## config.mk

```make
export PLATFORM = ihp-sg13g2
export DESIGN_NAME = pipe_issue_ctrl_flat
export DESIGN_NICKNAME = d
export VERILOG_FILES = /design/src/rtl/pipe_issue_ctrl_if.sv /design/src/rtl/pipe_issue_ctrl.sv /design/src/flat_wrapper.sv
export SDC_FILE = /design/constraint.sdc
export NUM_CORES = 1
export LEC_CHECK = 0
export ABC_AREA = 0
export ABC_CLOCK_PERIOD_IN_PS = 2900
export BUFFER_PORTS_ARGS = -buffer_cell sg13g2_buf_1
export CORE_ASPECT_RATIO = 1.2
export CORE_MARGIN = 17
export CORE_UTILIZATION = 55
export CTS_BUF_LIST = sg13g2_buf_16
export CTS_CLUSTER_SIZE = 5
export DETAILED_ROUTE_END_ITERATION = 7
export PLACE_DENSITY = 0.86
export SLEW_MARGIN = 15
export SYNTH_ARGS = -nofsm -noshare
export SYNTH_HDL_FRONTEND = slang
export SYNTH_SLANG_ARGS = --single-unit
```

## constraint.sdc

```tcl
create_clock -name clk -period 2.9 [get_ports clk]
set_input_delay 0.145 -clock clk [delete_from_list [all_inputs] [get_ports clk]]
set_output_delay 0.145 -clock clk [all_outputs]
set_load 0.005 [all_outputs]
```

## src/rtl/pipe_issue_ctrl_if.sv

```systemverilog
`default_nettype none
// ============================================================================
// Module      : pipe_issue_ctrl_if
// Description : Fetch handshake plus per-stage status/control bundle for the
//               4-stage issue controller. The controller takes the slave side.
// Revision    : 1.0 - initial release
// ============================================================================
interface pipe_issue_ctrl_if #(
  parameter int CNT_W = 8
) ();
  logic             instr_valid;
  logic [7:0]       instr;
  logic             instr_ready;
  logic             id_valid;
  logic             ex_valid;
  logic             wb_valid;
  logic [7:0]       id_instr;
  logic [7:0]       ex_instr;
  logic [7:0]       wb_instr;
  logic             pc_src;
  logic             ex_alu;
  logic             wb_reg_wrt;
  logic             stall;
  logic             flush;
  logic             fwd_a;
  logic             fwd_b;
  logic [CNT_W-1:0] stall_cnt;

  // Fetch / observer side
  modport master (
    output instr_valid, instr,
    input  instr_ready, id_valid, ex_valid, wb_valid,
    input  id_instr, ex_instr, wb_instr,
    input  pc_src, ex_alu, wb_reg_wrt,
    input  stall, flush, fwd_a, fwd_b, stall_cnt
  );

  // Issue controller side
  modport slave (
    input  instr_valid, instr,
    output instr_ready, id_valid, ex_valid, wb_valid,
    output id_instr, ex_instr, wb_instr,
    output pc_src, ex_alu, wb_reg_wrt,
    output stall, flush, fwd_a, fwd_b, stall_cnt
  );
endinterface
`default_nettype wire

```

## src/rtl/pipe_issue_ctrl.sv

```systemverilog
`default_nettype none
// ============================================================================
// Module      : pipe_issue_ctrl
// Description : Issue and hazard controller for a 4-stage 8-bit pipeline
//               (IF -> ID -> EX -> WB). Stalls on RAW hazards against ID,
//               inserts BR_BUBBLES issue-blocked cycles after a branch and
//               counts hazard-stall cycles.
//               Optional macro PIPE_FWD_EN: replaces RAW stalls with EX->ID
//               forwarding flags (fwd_a / fwd_b).
// Revision    : 1.0 - initial release
// ============================================================================
module pipe_issue_ctrl #(
  parameter int BR_BUBBLES = 1,
  parameter int CNT_W      = 8
) (
  input  logic               clk,
  input  logic               rst_n,
  pipe_issue_ctrl_if.slave   bus
);

  localparam logic [2:0] BR_LOAD = 3'(BR_BUBBLES);

  logic             id_valid_q, id_valid_d;
  logic             ex_valid_q, ex_valid_d;
  logic             wb_valid_q, wb_valid_d;
  logic [7:0]       id_instr_q, id_instr_d;
  logic [7:0]       ex_instr_q, ex_instr_d;
  logic [7:0]       wb_instr_q, wb_instr_d;
  logic [2:0]       bcnt_q, bcnt_d;
  logic [CNT_W-1:0] stall_cnt_q, stall_cnt_d;
  logic             fwd_a_q, fwd_a_d;
  logic             fwd_b_q, fwd_b_d;

  logic             hz_w;
  logic             flush_w;
  logic             stall_w;
  logic             ready_w;
  logic             accept_w;
  logic             id_writes_w;

  // ID holds an instruction that will write rd (real, non-branch)
  assign id_writes_w = id_valid_q & ~id_instr_q[7];

`ifdef PIPE_FWD_EN
  // Forwarding covers every ID->IF dependency, so issue never stalls
  assign hz_w = 1'b0;
`else
  assign hz_w = bus.instr_valid & ~bus.instr[7] & id_writes_w &
                ((bus.instr[3:2] == id_instr_q[5:4]) |
                 (bus.instr[1:0] == id_instr_q[5:4]));
`endif

  // Issue gating; everything reads 0 while reset is held
  assign flush_w  = rst_n & (bcnt_q != 3'd0);
  assign stall_w  = rst_n & hz_w & ~flush_w;
  assign ready_w  = rst_n & ~flush_w & ~stall_w;
  assign accept_w = bus.instr_valid & ready_w;

  // Next-state: pipeline shift, bubble counter, stall counter, forward flags
  always_comb begin
    id_valid_d  = accept_w;
    id_instr_d  = accept_w ? bus.instr : 8'h00;
    ex_valid_d  = id_valid_q;
    ex_instr_d  = id_instr_q;
    wb_valid_d  = ex_valid_q;
    wb_instr_d  = ex_instr_q;
    bcnt_d      = bcnt_q;
    stall_cnt_d = stall_cnt_q + {{(CNT_W-1){1'b0}}, stall_w};
    fwd_a_d     = 1'b0;
    fwd_b_d     = 1'b0;

    if (accept_w && bus.instr[7]) begin
      bcnt_d = BR_LOAD;
    end else if (bcnt_q != 3'd0) begin
      bcnt_d = bcnt_q - 3'd1;
    end

`ifdef PIPE_FWD_EN
    // Flags travel with the instruction into ID; a bubble leaves them clear
    if (accept_w && !bus.instr[7] && id_writes_w) begin
      fwd_a_d = (bus.instr[3:2] == id_instr_q[5:4]);
      fwd_b_d = (bus.instr[1:0] == id_instr_q[5:4]);
    end
`endif
  end

  // State registers with synchronous active-low reset discarding in-flight work
  always_ff @(posedge clk) begin
    if (!rst_n) begin
      id_valid_q  <= 1'b0;
      ex_valid_q  <= 1'b0;
      wb_valid_q  <= 1'b0;
      id_instr_q  <= 8'h00;
      ex_instr_q  <= 8'h00;
      wb_instr_q  <= 8'h00;
      bcnt_q      <= 3'd0;
      stall_cnt_q <= '0;
      fwd_a_q     <= 1'b0;
      fwd_b_q     <= 1'b0;
    end else begin
      id_valid_q  <= id_valid_d;
      ex_valid_q  <= ex_valid_d;
      wb_valid_q  <= wb_valid_d;
      id_instr_q  <= id_instr_d;
      ex_instr_q  <= ex_instr_d;
      wb_instr_q  <= wb_instr_d;
      bcnt_q      <= bcnt_d;
      stall_cnt_q <= stall_cnt_d;
      fwd_a_q     <= fwd_a_d;
      fwd_b_q     <= fwd_b_d;
    end
  end

  assign bus.instr_ready = ready_w;
  assign bus.stall       = stall_w;
  assign bus.flush       = flush_w;
  assign bus.id_valid    = id_valid_q;
  assign bus.ex_valid    = ex_valid_q;
  assign bus.wb_valid    = wb_valid_q;
  assign bus.id_instr    = id_instr_q;
  assign bus.ex_instr    = ex_instr_q;
  assign bus.wb_instr    = wb_instr_q;
  assign bus.pc_src      = rst_n & id_valid_q & id_instr_q[7];
  assign bus.ex_alu      = ex_valid_q & ex_instr_q[6];
  assign bus.wb_reg_wrt  = wb_valid_q & ~wb_instr_q[7];
  assign bus.fwd_a       = fwd_a_q;
  assign bus.fwd_b       = fwd_b_q;
  assign bus.stall_cnt   = stall_cnt_q;

endmodule
`default_nettype wire

```

## src/flat_wrapper.sv

```systemverilog
// flat-port wrapper written by rule: the top's interface ports become plain ports
module pipe_issue_ctrl_flat 
#(
  parameter int BR_BUBBLES = 1,
  parameter int CNT_W      = 8
)
  (clk, rst_n, bus_instr_valid, bus_instr, bus_instr_ready, bus_id_valid, bus_ex_valid, bus_wb_valid, bus_id_instr, bus_ex_instr, bus_wb_instr, bus_pc_src, bus_ex_alu, bus_wb_reg_wrt, bus_stall, bus_flush, bus_fwd_a, bus_fwd_b, bus_stall_cnt);
  pipe_issue_ctrl_if #(.CNT_W(CNT_W)) bus_i ();
  input  logic clk;
  input  logic rst_n;
  input wire logic [$bits(bus_i.instr_valid)-1:0] bus_instr_valid;
  input wire logic [$bits(bus_i.instr)-1:0] bus_instr;
  output wire logic [$bits(bus_i.instr_ready)-1:0] bus_instr_ready;
  output wire logic [$bits(bus_i.id_valid)-1:0] bus_id_valid;
  output wire logic [$bits(bus_i.ex_valid)-1:0] bus_ex_valid;
  output wire logic [$bits(bus_i.wb_valid)-1:0] bus_wb_valid;
  output wire logic [$bits(bus_i.id_instr)-1:0] bus_id_instr;
  output wire logic [$bits(bus_i.ex_instr)-1:0] bus_ex_instr;
  output wire logic [$bits(bus_i.wb_instr)-1:0] bus_wb_instr;
  output wire logic [$bits(bus_i.pc_src)-1:0] bus_pc_src;
  output wire logic [$bits(bus_i.ex_alu)-1:0] bus_ex_alu;
  output wire logic [$bits(bus_i.wb_reg_wrt)-1:0] bus_wb_reg_wrt;
  output wire logic [$bits(bus_i.stall)-1:0] bus_stall;
  output wire logic [$bits(bus_i.flush)-1:0] bus_flush;
  output wire logic [$bits(bus_i.fwd_a)-1:0] bus_fwd_a;
  output wire logic [$bits(bus_i.fwd_b)-1:0] bus_fwd_b;
  output wire logic [$bits(bus_i.stall_cnt)-1:0] bus_stall_cnt;
  assign bus_i.instr_valid = bus_instr_valid;
  assign bus_i.instr = bus_instr;
  assign bus_instr_ready = bus_i.instr_ready;
  assign bus_id_valid = bus_i.id_valid;
  assign bus_ex_valid = bus_i.ex_valid;
  assign bus_wb_valid = bus_i.wb_valid;
  assign bus_id_instr = bus_i.id_instr;
  assign bus_ex_instr = bus_i.ex_instr;
  assign bus_wb_instr = bus_i.wb_instr;
  assign bus_pc_src = bus_i.pc_src;
  assign bus_ex_alu = bus_i.ex_alu;
  assign bus_wb_reg_wrt = bus_i.wb_reg_wrt;
  assign bus_stall = bus_i.stall;
  assign bus_flush = bus_i.flush;
  assign bus_fwd_a = bus_i.fwd_a;
  assign bus_fwd_b = bus_i.fwd_b;
  assign bus_stall_cnt = bus_i.stall_cnt;
  pipe_issue_ctrl #(.BR_BUBBLES(BR_BUBBLES), .CNT_W(CNT_W)) u_core (.clk(clk), .rst_n(rst_n), .bus(bus_i));
endmodule
```

# Word level (Yosys, flattened, before mapping)
# Cells that the tools add are included.
# word_totals
out_inout_bits	43
register_bits	38
inputBits	11
wordCells	41
# op_classes
bitwise_logic	21
eq_ne	2
mux	2
reduce_logical	5
n_addsub	2
# op_table
operator	n
$and A1 B1 Y1	14
$add A8 B1 Y8	1
$not A1 Y1	6
$eq A2 B2 Y1	2
$reduce_bool A3 Y1	1
$sub A3 B1 Y3 const B	1
$mux W1	2
$reduce_and A2 Y1	1
$reduce_bool A2 Y1	1
$reduce_or A2 Y1	1
$logic_and A1 B1 Y1	1
$or A1 B1 Y1	1

# Depth between registers and ports, before layout
# Gate-level depths: netlist (run 1).
# depth
depth_word	11
mapped_depth	6
depth_no_buf	4

# Least setup slack after synthesis (run 1)
# OpenSTA, ideal clock, no wires.
# synth_timing
path_type	flip-flop to flip-flop
startpoint	register u_core.bcnt_q[1]
endpoint	register u_core.stall_cnt_q[3] (netlist: u_core.bus.stall_cnt[3])
setup_ns	0.122
required_ns	2.778
stages_incl_launch_ff	6
setup_slack_ns	1.902
synth_period_minus_slack_ns	0.998
arrival_time_ns	0.876
cell_sequence	dfrbpq_1 -> nor3_2 -> nand4_1 -> buf_4 -> nor4_2 -> mux2_1
# synth_between
elab_chain_cells	5
# synth_lines
item	line_no	text
start, declared	pipe_issue_ctrl.sv:29	logic [2:0] bcnt_q, bcnt_d;
start signal, assigned	pipe_issue_ctrl.sv:107	bcnt_q <= bcnt_d;
$reduce_bool A3 Y1	pipe_issue_ctrl.sv:54	assign flush_w = rst_n & (bcnt_q != 3'd0);
$and A1 B1 Y1	pipe_issue_ctrl.sv:54	
$not A1 Y1	pipe_issue_ctrl.sv:55	assign stall_w = rst_n & hz_w & ~flush_w;
$and A1 B1 Y1	pipe_issue_ctrl.sv:55	
$add A8 B1 Y8	pipe_issue_ctrl.sv:68	stall_cnt_d = stall_cnt_q + {{(CNT_W-1){1'b0}}, stall_w};
end signal, assigned	pipe_issue_ctrl.sv:108	stall_cnt_q <= stall_cnt_d;
end, declared	pipe_issue_ctrl.sv:30	logic [CNT_W-1:0] stall_cnt_q, stall_cnt_d;
# Every way passes these cells.
# A chain may end at the register's enable or synchronous reset.

# Worst setup path in the final report (run 1)
# layout_timing
startpoint	register u_core.bcnt_q[0]
endpoint	output port bus_instr_ready
# layout_between
elab_chain_cells	6
elab_cells_between_ends	7
# layout_lines
item	line_no	text
$reduce_bool A3 Y1 (*)	pipe_issue_ctrl.sv:54	
$and A1 B1 Y1 (*)	pipe_issue_ctrl.sv:54	
$not A1 Y1 (*)	pipe_issue_ctrl.sv:55, pipe_issue_ctrl.sv:56	
$and A1 B1 Y1	pipe_issue_ctrl.sv:55	
$not A1 Y1	pipe_issue_ctrl.sv:56	assign ready_w = rst_n & ~flush_w & ~stall_w;
$and A1 B1 Y1 (*)	pipe_issue_ctrl.sv:56	
end, declared	flat_wrapper.sv:13	output wire logic [$bits(bus_i.instr_ready)-1:0] bus_instr_ready;
# Mark *: on every way between the ends. The rest lies on a longest branch, timed or not.

==> results.md, run 1 <==
* Outcome: finished, final reports clean
* Flops & latches, synth at 38
* Crit. End Element: primary output
* Compound-cell area share of the yosys netlist at 1.62%
* Worst Skew at roughly 0.002 ns
* Post-synthesis simple-gate area fraction at between 20 and 25%
* Worst slew pin tran at 0.354 ns
* Leak at roughly 93 nW
* Critical path data arrival time at around 1.2 ns
* # IOs at 54
* Avg Synthesized Cell Area at 19.5 um2
* GPL Wtd Cong at 0.511
* Total clock sinks at 38
* DR vias at 1164
* N_diodes at 0
* WP data required at about 2.8 ns
* Routed Antenna Nets at 0
* Post-synthesis mux area share at 4.35%
* Final net count at around 260
* CTS hold repair buffers at 0
* Distinct cells, synth at 28
* Max-fanout violation count at 0
* Reg clk slew, reported paths at roughly 0.02 ns
* Post-DR wirelength/cell at between 20 and 25 um
* Layout cell share with drive strength beyond 1 at under 10%
* WL final at ~5300 um
* Full die area at 11400 um2
* CTS tree: done
* Kind of critical path: reg2out
* Die X at between 100 and 150 um
* Vias in the first global route at 1226
* Slew margin rel. at between 80 and 90%
* Tap Cells at 0
* Port Buffers at between 50 and 60
* H-tree depth at 3
* Final period util at 47.1%
* Sequential share of the synthesized area at between 60% and 70%
* Resized Gates After CTS at 0
* Die Ht at roughly 110 um
* Min-Delay Path Class: in2reg
* Setup violations, final at 0
* Top_reg_cell synth: dfrbpq_1
* CTS Buffer Depth at 2
* Maximum clock rate at approximately 730 MHz
* Area Overhead vs Synth at 35.1%
* Post-CTS setup buffers at 0
* Largest family of logic cells by synthesized area: simple AND/OR/NAND/NOR gates
* DRC violations left at 0
* Grt ovf at 0
* Clock insertion delay at the later pin of the skew report at between 0.15 and 0.2 ns
* Placed Area at about 3500 um2
* RSZ-0062 raised after global routing: no
* First-pass iteration count of the detailed router at 4
* Cell Rows at 20
* Worst setup SP type: register
* Starting Density at approximately three fifths
* GR Util All Layers at under 10%
* Mapped Cells at 150
* Max cap viols at 0
* Mapped cell area at approximately 3000 um2
* Multi-input gate area at slightly below 900 um2
* FF+latch area at 1860 um2
* CTS buffer count at 9
* Final hold vios at 0
* Critical path fanouts, max at 7
* # fillers at around 200
* Pwr dens at around 360 nW/um2
* Core area at approximately 5000 um2
* Maximum vdd drop at between 0.0015 and 0.002 V
* Yosys Warn Count at 1
* Xor and xnor area share after synthesis at under 10%
* Post-layout min period at between 1 and 1.5 ns
* Initial antenna violation count at 0
* Detailed Place HPWL at around 4000 um
* Root Buffer: buf_16
* Post-layout instance area at roughly 3900 um2
* First-pass GRT wire length at approximately 8000 um
* Fin. max-slew vios at 0
* Vias per cell at around 4.7
* Drt first-iter violations at 54
* Largest net degree at the start of global routing at 9
* Setup_tns at 0 ns
## layer usage
metal	global-route usage (%)	wire length, um
Metal2	20.2	3240
Metal3	8.48	1940
Metal4	0	71
Metal5	0	0
## cell usage after synthesis, types with 2 or more instances
library cell  number  area, um2
o21ai_1            2       18.1
inv_1             13       70.8
xnor2_1            4       58.1
dfrbpq_1          38       1860
nand2_1            5       36.3
mux2_1             7        127
nand4_1            2       21.8
and2_1            25        227
a21oi_1            2       18.1
buf_1              6       43.5
nor3_1             8       72.6
nor2_1            22        160
## worst max-delay path, cell delays in order, from the launching register on
cell      delay [ns]
dfrbpq_1        0.21
nor3_2          0.19
nand4_1         0.24
buf_1           0.19
nor2_1          0.10
nor2_1          0.05
buf_1           0.07
## worst paths after layout
| check | start | to | depth (start not counted) | slack (ns) |
|---|---|---|---|---|
| hold reg to reg | u_core.bus.ex_instr[4]$_SDFF_PN0_ | u_core.bus.wb_instr[4]$_SDFF_PN0_ | 1 | 0.27 |
| setup / recovery | u_core.bcnt_q[0]$_SDFFE_PN0P_ | bus_instr_ready | 6 | 1.53 |
| setup reg to reg | u_core.bcnt_q[0]$_SDFFE_PN0P_ | u_core.bus.stall_cnt[3]$_SDFF_PN0_ | 5 | 1.62 |
| hold / removal | bus_instr[4] | u_core.bus.id_instr[4]$_SDFF_PN0_ | 3 | 0.13 |
## sequential cells by signal, summed over array words and instances, names as in the netlist
register,flops
u_core.bus.stall_cnt,8
u_core.bcnt_q,3
u_core.bus.ex_instr,8
u_core.bus.ex_valid,1
u_core.bus.wb_instr,8
u_core.bus.wb_valid,1
u_core.bus.id_valid,1
u_core.bus.id_instr,8
## cell usage in the layout (no fill, tap or decap), types with 2 or more instances in the layout
cell type  Yosys  layout
nand4_1        2       2
tielo          1       2
buf_1          6      58
inv_1         13      15
buf_16         0       9
nand2_1        5       5
nor2_1        22      22
tiehi          1      38
o21ai_1        2       2
xnor2_1        4       4
nor3_1         8       8
mux2_1         7       7
and2_1        25      25
a21oi_1        2       2
dfrbpq_1      38      38
## per-stage QoR
| stage | power, mW | worst slack [ns] | instances | hold slack [ns] | utilization [%] |
|---|---|---|---|---|---|
| finish | 1.41 | 1.53 | 248 | 0.133 | 79.3 |
| detailed placement | 0.791 | 1.64 | 237 | 0.263 | 70.9 |
| global placement | 0.788 | 1.70 | 237 | 0.261 | 70.9 |
| floorplan | 0.772 | 1.90 | 188 | 0.229 | - |
| global route | 1.44 | 1.41 | 248 | 0.135 | 79.3 |
| CTS | 1.41 | 1.54 | 248 | 0.130 | 79.3 |
## report_power, final
part / switching [mW] / internal (mW)
clock network: 0.168 / 0.452
registers: 0.00627 / 0.730
logic: 0.0339 / 0.0185
total: 0.208 / 1.20
## layout make-up
cell class,count,share of cell area (%)
Clock buffer,9,10.4
Clock inverter,2,0.276
Inverter,13,1.79
Multi-Input combinational cell,88,22.3
Sequential cell,38,47.2
Tie cell,40,7.36
Timing Repair Buffer,58,10.7
## logic make-up after synthesis
| family | count (synthesis) |
|---|---|
| and+or+nand+nor | 71 |
| DFF | 38 |
| buffers and inverters | 22 |
| muxes | 7 |
| AOI/OAI and AO/OA | 5 |
| xor gates and xnor gates | 5 |
| other | 2 |
No activity file was read; power rests on OpenSTA's default activity.
==> inputs of run 2 (changes only) <==
- ABC_AREA: 0 -> 1
- ABC_CLOCK_PERIOD_IN_PS: 2900 -> 1400
- CORE_UTILIZATION: 55 -> 50
- PLACE_DENSITY: 0.86 -> 0.8
- clock period: 2.9 -> 1.4 ns (I/O delays scaled with it)
==> results.md, run 2 <==
* Die X at 102 um (+1.3%)
* First-pass iteration count of the detailed router at 4 (unchanged)
* Final hold vios at 0 (unchanged)
* Hold path cells at 2 (-1)
* Avg Synthesized Cell Area at 18.3 um2 (-6.0%)
* Post-layout min period at 1.27 ns
* Critical path data arrival time at 1.32 ns (+0.10 ns)
* Most frequent cells in the layout: buf_1, dfrbpq_1, tiehi
* Final std cells w/o fill at 256 (+3.2%)
* GPL Wtd Cong at 0.526 (+2.9%)
* Hold endpoint: u_core.bus.id_instr[4]$_SDFF_PN0_
* CTS buffer count at 9 (unchanged)
* Root Buffer: buf_16
* Clock insertion delay at the later pin of the skew report at 0.16 ns (about the same)
* Place WS at 0.0666 ns (-1.57 ns)
* DRC violations left at 0 (unchanged)
* Vias in the first global route at 1107 (-9.7%)
* # fillers at 246 (+26%)
* Leak at 115 nW (+24%)
* Crit. End Element: register
* Highest metal used: Metal4
* GR Util All Layers at 5.66% (-1.2 points)
* Pwr dens at 769 nW/um2 (+120%)
* Largest net degree at the start of global routing at 9 (unchanged)
* Maximum clock rate at 785 MHz
* Largest cells by area after synthesis: dfrbpq_1, nand2_1, inv_1
* Most common cell after layout, fill and taps aside: buf_1
* CTS Buffer Depth at 2 (unchanged)
* Area Overhead vs Synth at 40.1%
* Count leader, synth: dfrbpq_1
* Layout cell share with drive strength beyond 1 at 6.25% (+1.4 points)
* Slew margin rel. at 93.7% (+7.8 points)
* Worst reg-to-reg setup slack at 0.13 ns (-1.49 ns)
* Worst setup SP type: register
* Top_reg_cell synth: dfrbpq_1
* Kind of critical path: reg2reg
* WP data required at 1.44 ns (-1.32 ns)
* Multi-input gate area at 699 um2 (-21%)
* Cell Rows at 21 (+5.0%)
* Reg clk slew, reported paths at 0.02 ns (about the same)
* Final net count at 267 (+3.1%)
* CTS tree: done
* Sequential share of the synthesized area at 67.4% (+3.6 points)
* Worst r2r src: u_core.bus.id_instr[4]$_SDFF_PN0_
* H-tree depth at 3 (unchanged)
* Max-fanout violation count at 0 (unchanged)
* Worst Skew at 0.00398 ns (+0.00204 ns)
* Starting Density at 51.8% (-6.9 points)
* Drt first-iter violations at 28 (-48%)
* Port Buffers at 51 (unchanged)
* Tap Cells at 0 (unchanged)
* Outcome: finished, final reports clean
* DR vias at 1067 (-8.3%)
* Core area at 5330 um2 (+7.3%)
* Routed Antenna Nets at 0 (unchanged)
* Distinct cells, synth at 19 (-32%)
* Final worst setup slack at 0.127 ns (-1.41 ns)
* N_diodes at 0 (unchanged)
* Critical path fanouts, max at 4 (-3)
* First-pass GRT wire length at 7160 um (-12%)
* Fin. max-slew vios at 0 (unchanged)
* Total clock sinks at 38 (unchanged)
* Yosys Warn Count at 1 (unchanged)
* Worst R2R End: u_core.bus.stall_cnt[7]$_SDFF_PN0_
* WL final at 4490 um (-14%)
* Mapped Cells at 151 (+0.67%)
* DR WL Metal4 at 17 um (-76%)
* Setup violations, final at 0 (unchanged)
* Vias per cell at 4.17 (-11%)
* Worst slew pin tran at 0.158 ns (-0.196 ns)
* Maximum vdd drop at 0.00990 V (+440%)
* Area fraction of the dominant cell type after synthesis at 67.4% (+3.6 points)
* Placed cells at 242 (+2.1%)
* # IOs at 54 (unchanged)
* Grt ovf at 0 (unchanged)
* HP Start: bus_instr[4]
* R2R cell count at 10 (+5)
* Top cell type by total area after synthesis: dfrbpq_1
* DR WL Metal3 at 1810 um (-6.4%)
* Final hold slack at 0.0567 ns (-0.0765 ns)
* Min-Delay Path Class: in2reg
* Flops & latches, synth at 38 (unchanged)
* RSZ-0062 raised after global routing: no
* Max cap viols at 0 (unchanged)
* Initial antenna violation count at 0 (unchanged)
* Die Ht at 115 um (+1.4%)
* Detailed Place HPWL at 3660 um (-8.7%)
* Synth top cells by count: dfrbpq_1, inv_1, nand2_1
* Post-DR wirelength/cell at 17.5 um (-17%)
* Mapped cell area at 2760 um2 (-5.3%)
* Full die area at 11800 um2 (+2.8%)
* Final period util at between 90% and 100%
* Setup_tns at 0 ns (unchanged)
* FF+latch area at 1860 um2 (unchanged)
* Metal2 wire length at 2660 um (-18%)
-- run 2: cell types whose count changed after synthesis, sizes merged, moves of 2 or more --
cell and delta:
a21oi -2, and2 -26, buf -5, inv +16, mux2 -7, nand2 +23, nor2 -8, nor2b +13
-- run 2: repair_timing --
action,4_1_cts,5_1_grt
setup endpoints to repair,0,2
gates resized for setup,0,0
hold buffers,0,0
setup buffers,0,3
-- run 2: worst max-delay path by stage --
stage	start	to	slack, ns	cells after the start
after floorplan	u_core.bcnt_q[1]$_SDFFE_PP0P_	u_core.bus.stall_cnt[7]$_SDFF_PN0_	0.20	8
after global placement	u_core.bus.id_instr[4]$_SDFF_PN0_	u_core.bus.stall_cnt[7]$_SDFF_PN0_	0.14	8
after detailed placement	u_core.bus.id_instr[4]$_SDFF_PN0_	u_core.bus.stall_cnt[7]$_SDFF_PN0_	0.07	8
after CTS	u_core.bus.id_valid$_SDFF_PN0_	u_core.bus.stall_cnt[7]$_SDFF_PN0_	0.04	9
after global routing	u_core.bus.id_instr[5]$_SDFF_PN0_	u_core.bus.stall_cnt[7]$_SDFF_PN0_	0.03	10
final	u_core.bus.id_instr[4]$_SDFF_PN0_	u_core.bus.stall_cnt[7]$_SDFF_PN0_	0.13	10
-- run 2: metrics by stage --
| stage | instance area, um2 | total power, mW | util, % |
|---|---|---|---|
| after CTS | 3840 | 3.00 | 72.0 |
| after global placement | 3420 | 1.70 | 64.1 |
| after detailed placement | 3420 | 1.71 | 64.1 |
| final | 3870 | 2.98 | 72.6 |
| after floorplan | 3040 | 1.65 | - |
| after global routing | 3870 | 3.06 | 72.6 |
-- run 2: worst max-delay path: stages, from the launching register on --
cell and delay [ns]:
dfrbpq_1 0.23, xnor2_1 0.12, nand2_1 0.07, nand2_1 0.06, nand4_1 0.11, buf_4 0.11, nor4_2 0.16, buf_1 0.12
nand4_1 0.09, nand2_1 0.06, nor2b_2 0.03
-- run 2: layout make-up --
cell class | instances | area share (%)
inverter | 29 | 4.08
tie | 40 | 7.50
clock buffer | 9 | 10.5
clock inverter | 2 | 0.281
multi-input combinational | 78 | 18.0
timing repair buffer | 60 | 11.4
sequential | 38 | 48.1
-- run 2: cell families (layout without fill, tap and decap cells) --
group | count (synthesis) | after routing | share of synthesized area (%)
AND/OR/NAND/NOR | 72 | 72 | 22.3
flip-flops | 38 | 38 | 67.4
buffers and inverters | 33 | 100 | 6.77
AO/OA/AOI/OAI | 1 | 1 | 0.329
other | 2 | 40 | 0.526
XOR/XNOR | 5 | 5 | 2.63
-- run 2: per-layer routing --
layer | vias up | GRT usage, %
Metal5 | - | 0
Metal4 | 0 | 0
Metal3 | 4 | 8.09
Metal2 | 414 | 15.6
Metal1 | 649 | -
-- run 2: power breakdown --
| group | switching, mW | internal (mW) |
|---|---|---|
| clock | 0.343 | 0.936 |
| combinational | 0.0809 | 0.0548 |
| sequential | 0.0206 | 1.54 |
==> inputs of run 3 (changes only) <==
- CORE_UTILIZATION: 50 -> 40
- PLACE_DENSITY: 0.8 -> unset
- PLACE_DENSITY_LB_ADDON: unset -> 0.08
- SLEW_MARGIN: 15 -> 40
==> results.md, run 3 (same netlist as run 2, synthesis figures left out) <==
* WP buf/inv at 1 (-1)
* Hold path cells at 2 (unchanged)
* GR Util All Layers at 4.83% (-0.83 points)
* Clock share of power at 42.8% (-0.2 points)
* DR vias at 1042 (-2.3%)
* GPL Wtd Cong at 0.505 (-4.0%)
* Final std cells w/o fill at 256 (unchanged)
* Largest net degree at the start of global routing at 9 (unchanged)
* Crit-path cells: xnor2_1 > nand2_1 > nand2_1 > nand4_1 > buf_4 > nor4_2 > nand3_1 > nand2b_2 > nor2b_2
* Root Buffer: buf_16
* Vias per cell at 4.07 (-2.3%)
* Final core area utilization at 59.1% (-13 points)
* Worst slew pin tran at 0.190 ns (+0.0324 ns)
* Tap Cells at 0 (unchanged)
* Hold endpoint: u_core.bus.id_instr[4]$_SDFF_PN0_
* Worst reg-to-reg setup slack at 0.1 ns (-0.03 ns)
* Vias in the first global route at 1098 (-0.81%)
* First-pass iteration count of the detailed router at 4 (unchanged)
* # IOs at 54 (unchanged)
* P_int at 2.53 mW (about the same)
* Detailed Place HPWL at 3450 um (-5.8%)
* WL final at 4250 um (-5.4%)
* Most used cell along the critical path: nand2_1
* Most common cell after layout, fill and taps aside: buf_1
* Layout cell share with drive strength beyond 1 at 6.64% (+0.39 points)
* Clock insertion delay at the later pin of the skew report at 0.16 ns (about the same)
* Post-DR wirelength/cell at 16.6 um (-5.4%)
* First-pass GRT wire length at 6940 um (-3.0%)
* Area Overhead vs Synth at 40.2% (about the same)
* Port Buffers at 51 (unchanged)
* Core area at 6550 um2 (+23%)
* Final net count at 267 (unchanged)
* Initial antenna violation count at 0 (unchanged)
* N_diodes at 0 (unchanged)
* Critical path depth at 9 (-1)
* Die Ht at 125 um (+8.3%)
* Share of power burned in registers at 52.7% (+0.2 points)
* Critical path data arrival time at 1.34 ns (+0.02 ns)
* Drt first-iter violations at 36 (+29%)
* Worst R2R End: u_core.bus.stall_cnt[7]$_SDFF_PN0_
* Leak at 185 nW (+61%)
* Placed Area at 3410 um2 (-0.21%)
* WP data required at 1.44 ns (about the same)
* Routed Antenna Nets at 0 (unchanged)
* Starting Density at 42.1% (-9.6 points)
* Setup_tns at 0 ns (unchanged)
* CTS tree: done
* CTS buffer count at 9 (unchanged)
* Placed cells at 241 (-0.41%)
* Post-layout min period at 1.30 ns (+0.0286 ns)
* Crit. End Element: register
* Logic gate share of total power at 4.5% (about the same)
* Setup violations, final at 0 (unchanged)
* Post-layout instance area at 3870 um2 (about the same)
* Critical path fanouts, max at 4 (unchanged)
* Cell Rows at 23 (+9.5%)
* DRC violations left at 0 (unchanged)
* Worst setup SP type: register
* Slew margin rel. at 92.4% (-1.3 points)
* HP Start: bus_instr[4]
* Worst Skew at 0.00191 ns (-0.00208 ns)
* R2R cell count at 9 (-1)
* H-tree depth at 3 (unchanged)
* Family with the most delay on the worst path: simple AND/OR/NAND/NOR gates
* Maximum clock rate at 768 MHz (-2.2%)
* Reg clk slew, reported paths at 0.02 ns (about the same)
* Grt ovf at 0 (unchanged)
* Sw Share at 14.6% (-0.38 points)
* Launch point of the worst path: u_core.bus.id_instr[4]$_SDFF_PN0_
* Final period util at 93.0% (+2.0 points)
* Max-fanout violation count at 0 (unchanged)
* Kind of critical path: reg2reg
* Net Sw Power at 0.431 mW (-2.9%)
* Max cap viols at 0 (unchanged)
* Worst r2r src: u_core.bus.id_instr[4]$_SDFF_PN0_
* Final hold vios at 0 (unchanged)
* Full die area at 13700 um2 (+17%)
* CP peak stage delay at 0.22 ns (about the same)
* Min-Delay Path Class: in2reg
* CTS Buffer Depth at 2 (unchanged)
* CTS hold repair buffers at 0 (unchanged)
* Outcome: finished, final reports clean
* Most frequent cells in the layout: buf_1, tiehi, dfrbpq_1
* Die X at 110 um (+7.9%)
* Total clock sinks at 38 (unchanged)
* Maximum vdd drop at 0.00516 V (-48%)
* Fin. max-slew vios at 0 (unchanged)
* Pwr dens at 765 nW/um2 (-0.47%)
* Slowest cell on the critical path: dfrbpq_1
==> run 3: cell count changes in the layout (fill, tap and decap cells not counted) <==
cell / delta
dfrbpq_1: -1
dfrbpq_2: +1
==> run 3: metal layers <==
| metal | routed length, um | vias up | global-route usage [%] |
|---|---|---|---|
| Metal5 | 0 | - | 0 |
| Metal4 | 1 | 0 | 0 |
| Metal3 | 1990 | 2 | 7.77 |
| Metal2 | 2260 | 390 | 12.1 |
| Metal1 | - | 650 | - |
==> run 3: worst max path at each step <==
stage / end
after floorplan: u_core.bus.stall_cnt[7]$_SDFF_PN0_
after global placement: u_core.bus.stall_cnt[7]$_SDFF_PN0_
after detailed placement: u_core.bus.stall_cnt[7]$_SDFF_PN0_
after CTS: u_core.bus.stall_cnt[7]$_SDFF_PN0_
after global routing: u_core.bus.stall_cnt[7]$_SDFF_PN0_
final: u_core.bus.stall_cnt[7]$_SDFF_PN0_
==> run 3: metrics by stage <==
| stage | hold WS, ns | power, mW | setup WS (ns) |
|---|---|---|---|
| after floorplan | 0.160 | 1.65 | 0.196 |
| after global placement | 0.218 | 1.70 | 0.107 |
| after detailed placement | 0.218 | 1.71 | 0.0342 |
| after CTS | 0.0445 | 3.00 | 0.0231 |
| after global routing | 0.0546 | 3.07 | -0.0178 |
| final | 0.0581 | 2.96 | 0.0980 |
==> run 3: what timing repair did <==
item | CTS | global route
gates resized for setup | 0 | 1
endpoints found under the setup margin | 0 | 2
setup buffers | 0 | 4
==> run 3: cell type report <==
| cell class | instances | area [um2] |
|---|---|---|
| tie cells | 40 | 290 |
| flip-flops and latches | 38 | 1860 |
| fillers | 368 | 2680 |
| inverters | 29 | 158 |
| clock buffers | 9 | 408 |
| clock inverters | 2 | 10.9 |
| multi-input cells | 78 | 699 |
| repair buffers | 60 | 443 |
==> run 3: power groups by stage <==
| stage | clock (mW) | sequential, mW | combinational [mW] |
|---|---|---|---|
| after floorplan | 0 | 1.57 | 0.0791 |
| after global placement | 0 | 1.57 | 0.135 |
| after detailed placement | 0 | 1.57 | 0.135 |
| after CTS | 1.30 | 1.56 | 0.136 |
| after global routing | 1.34 | 1.56 | 0.157 |
| final | 1.27 | 1.56 | 0.132 |
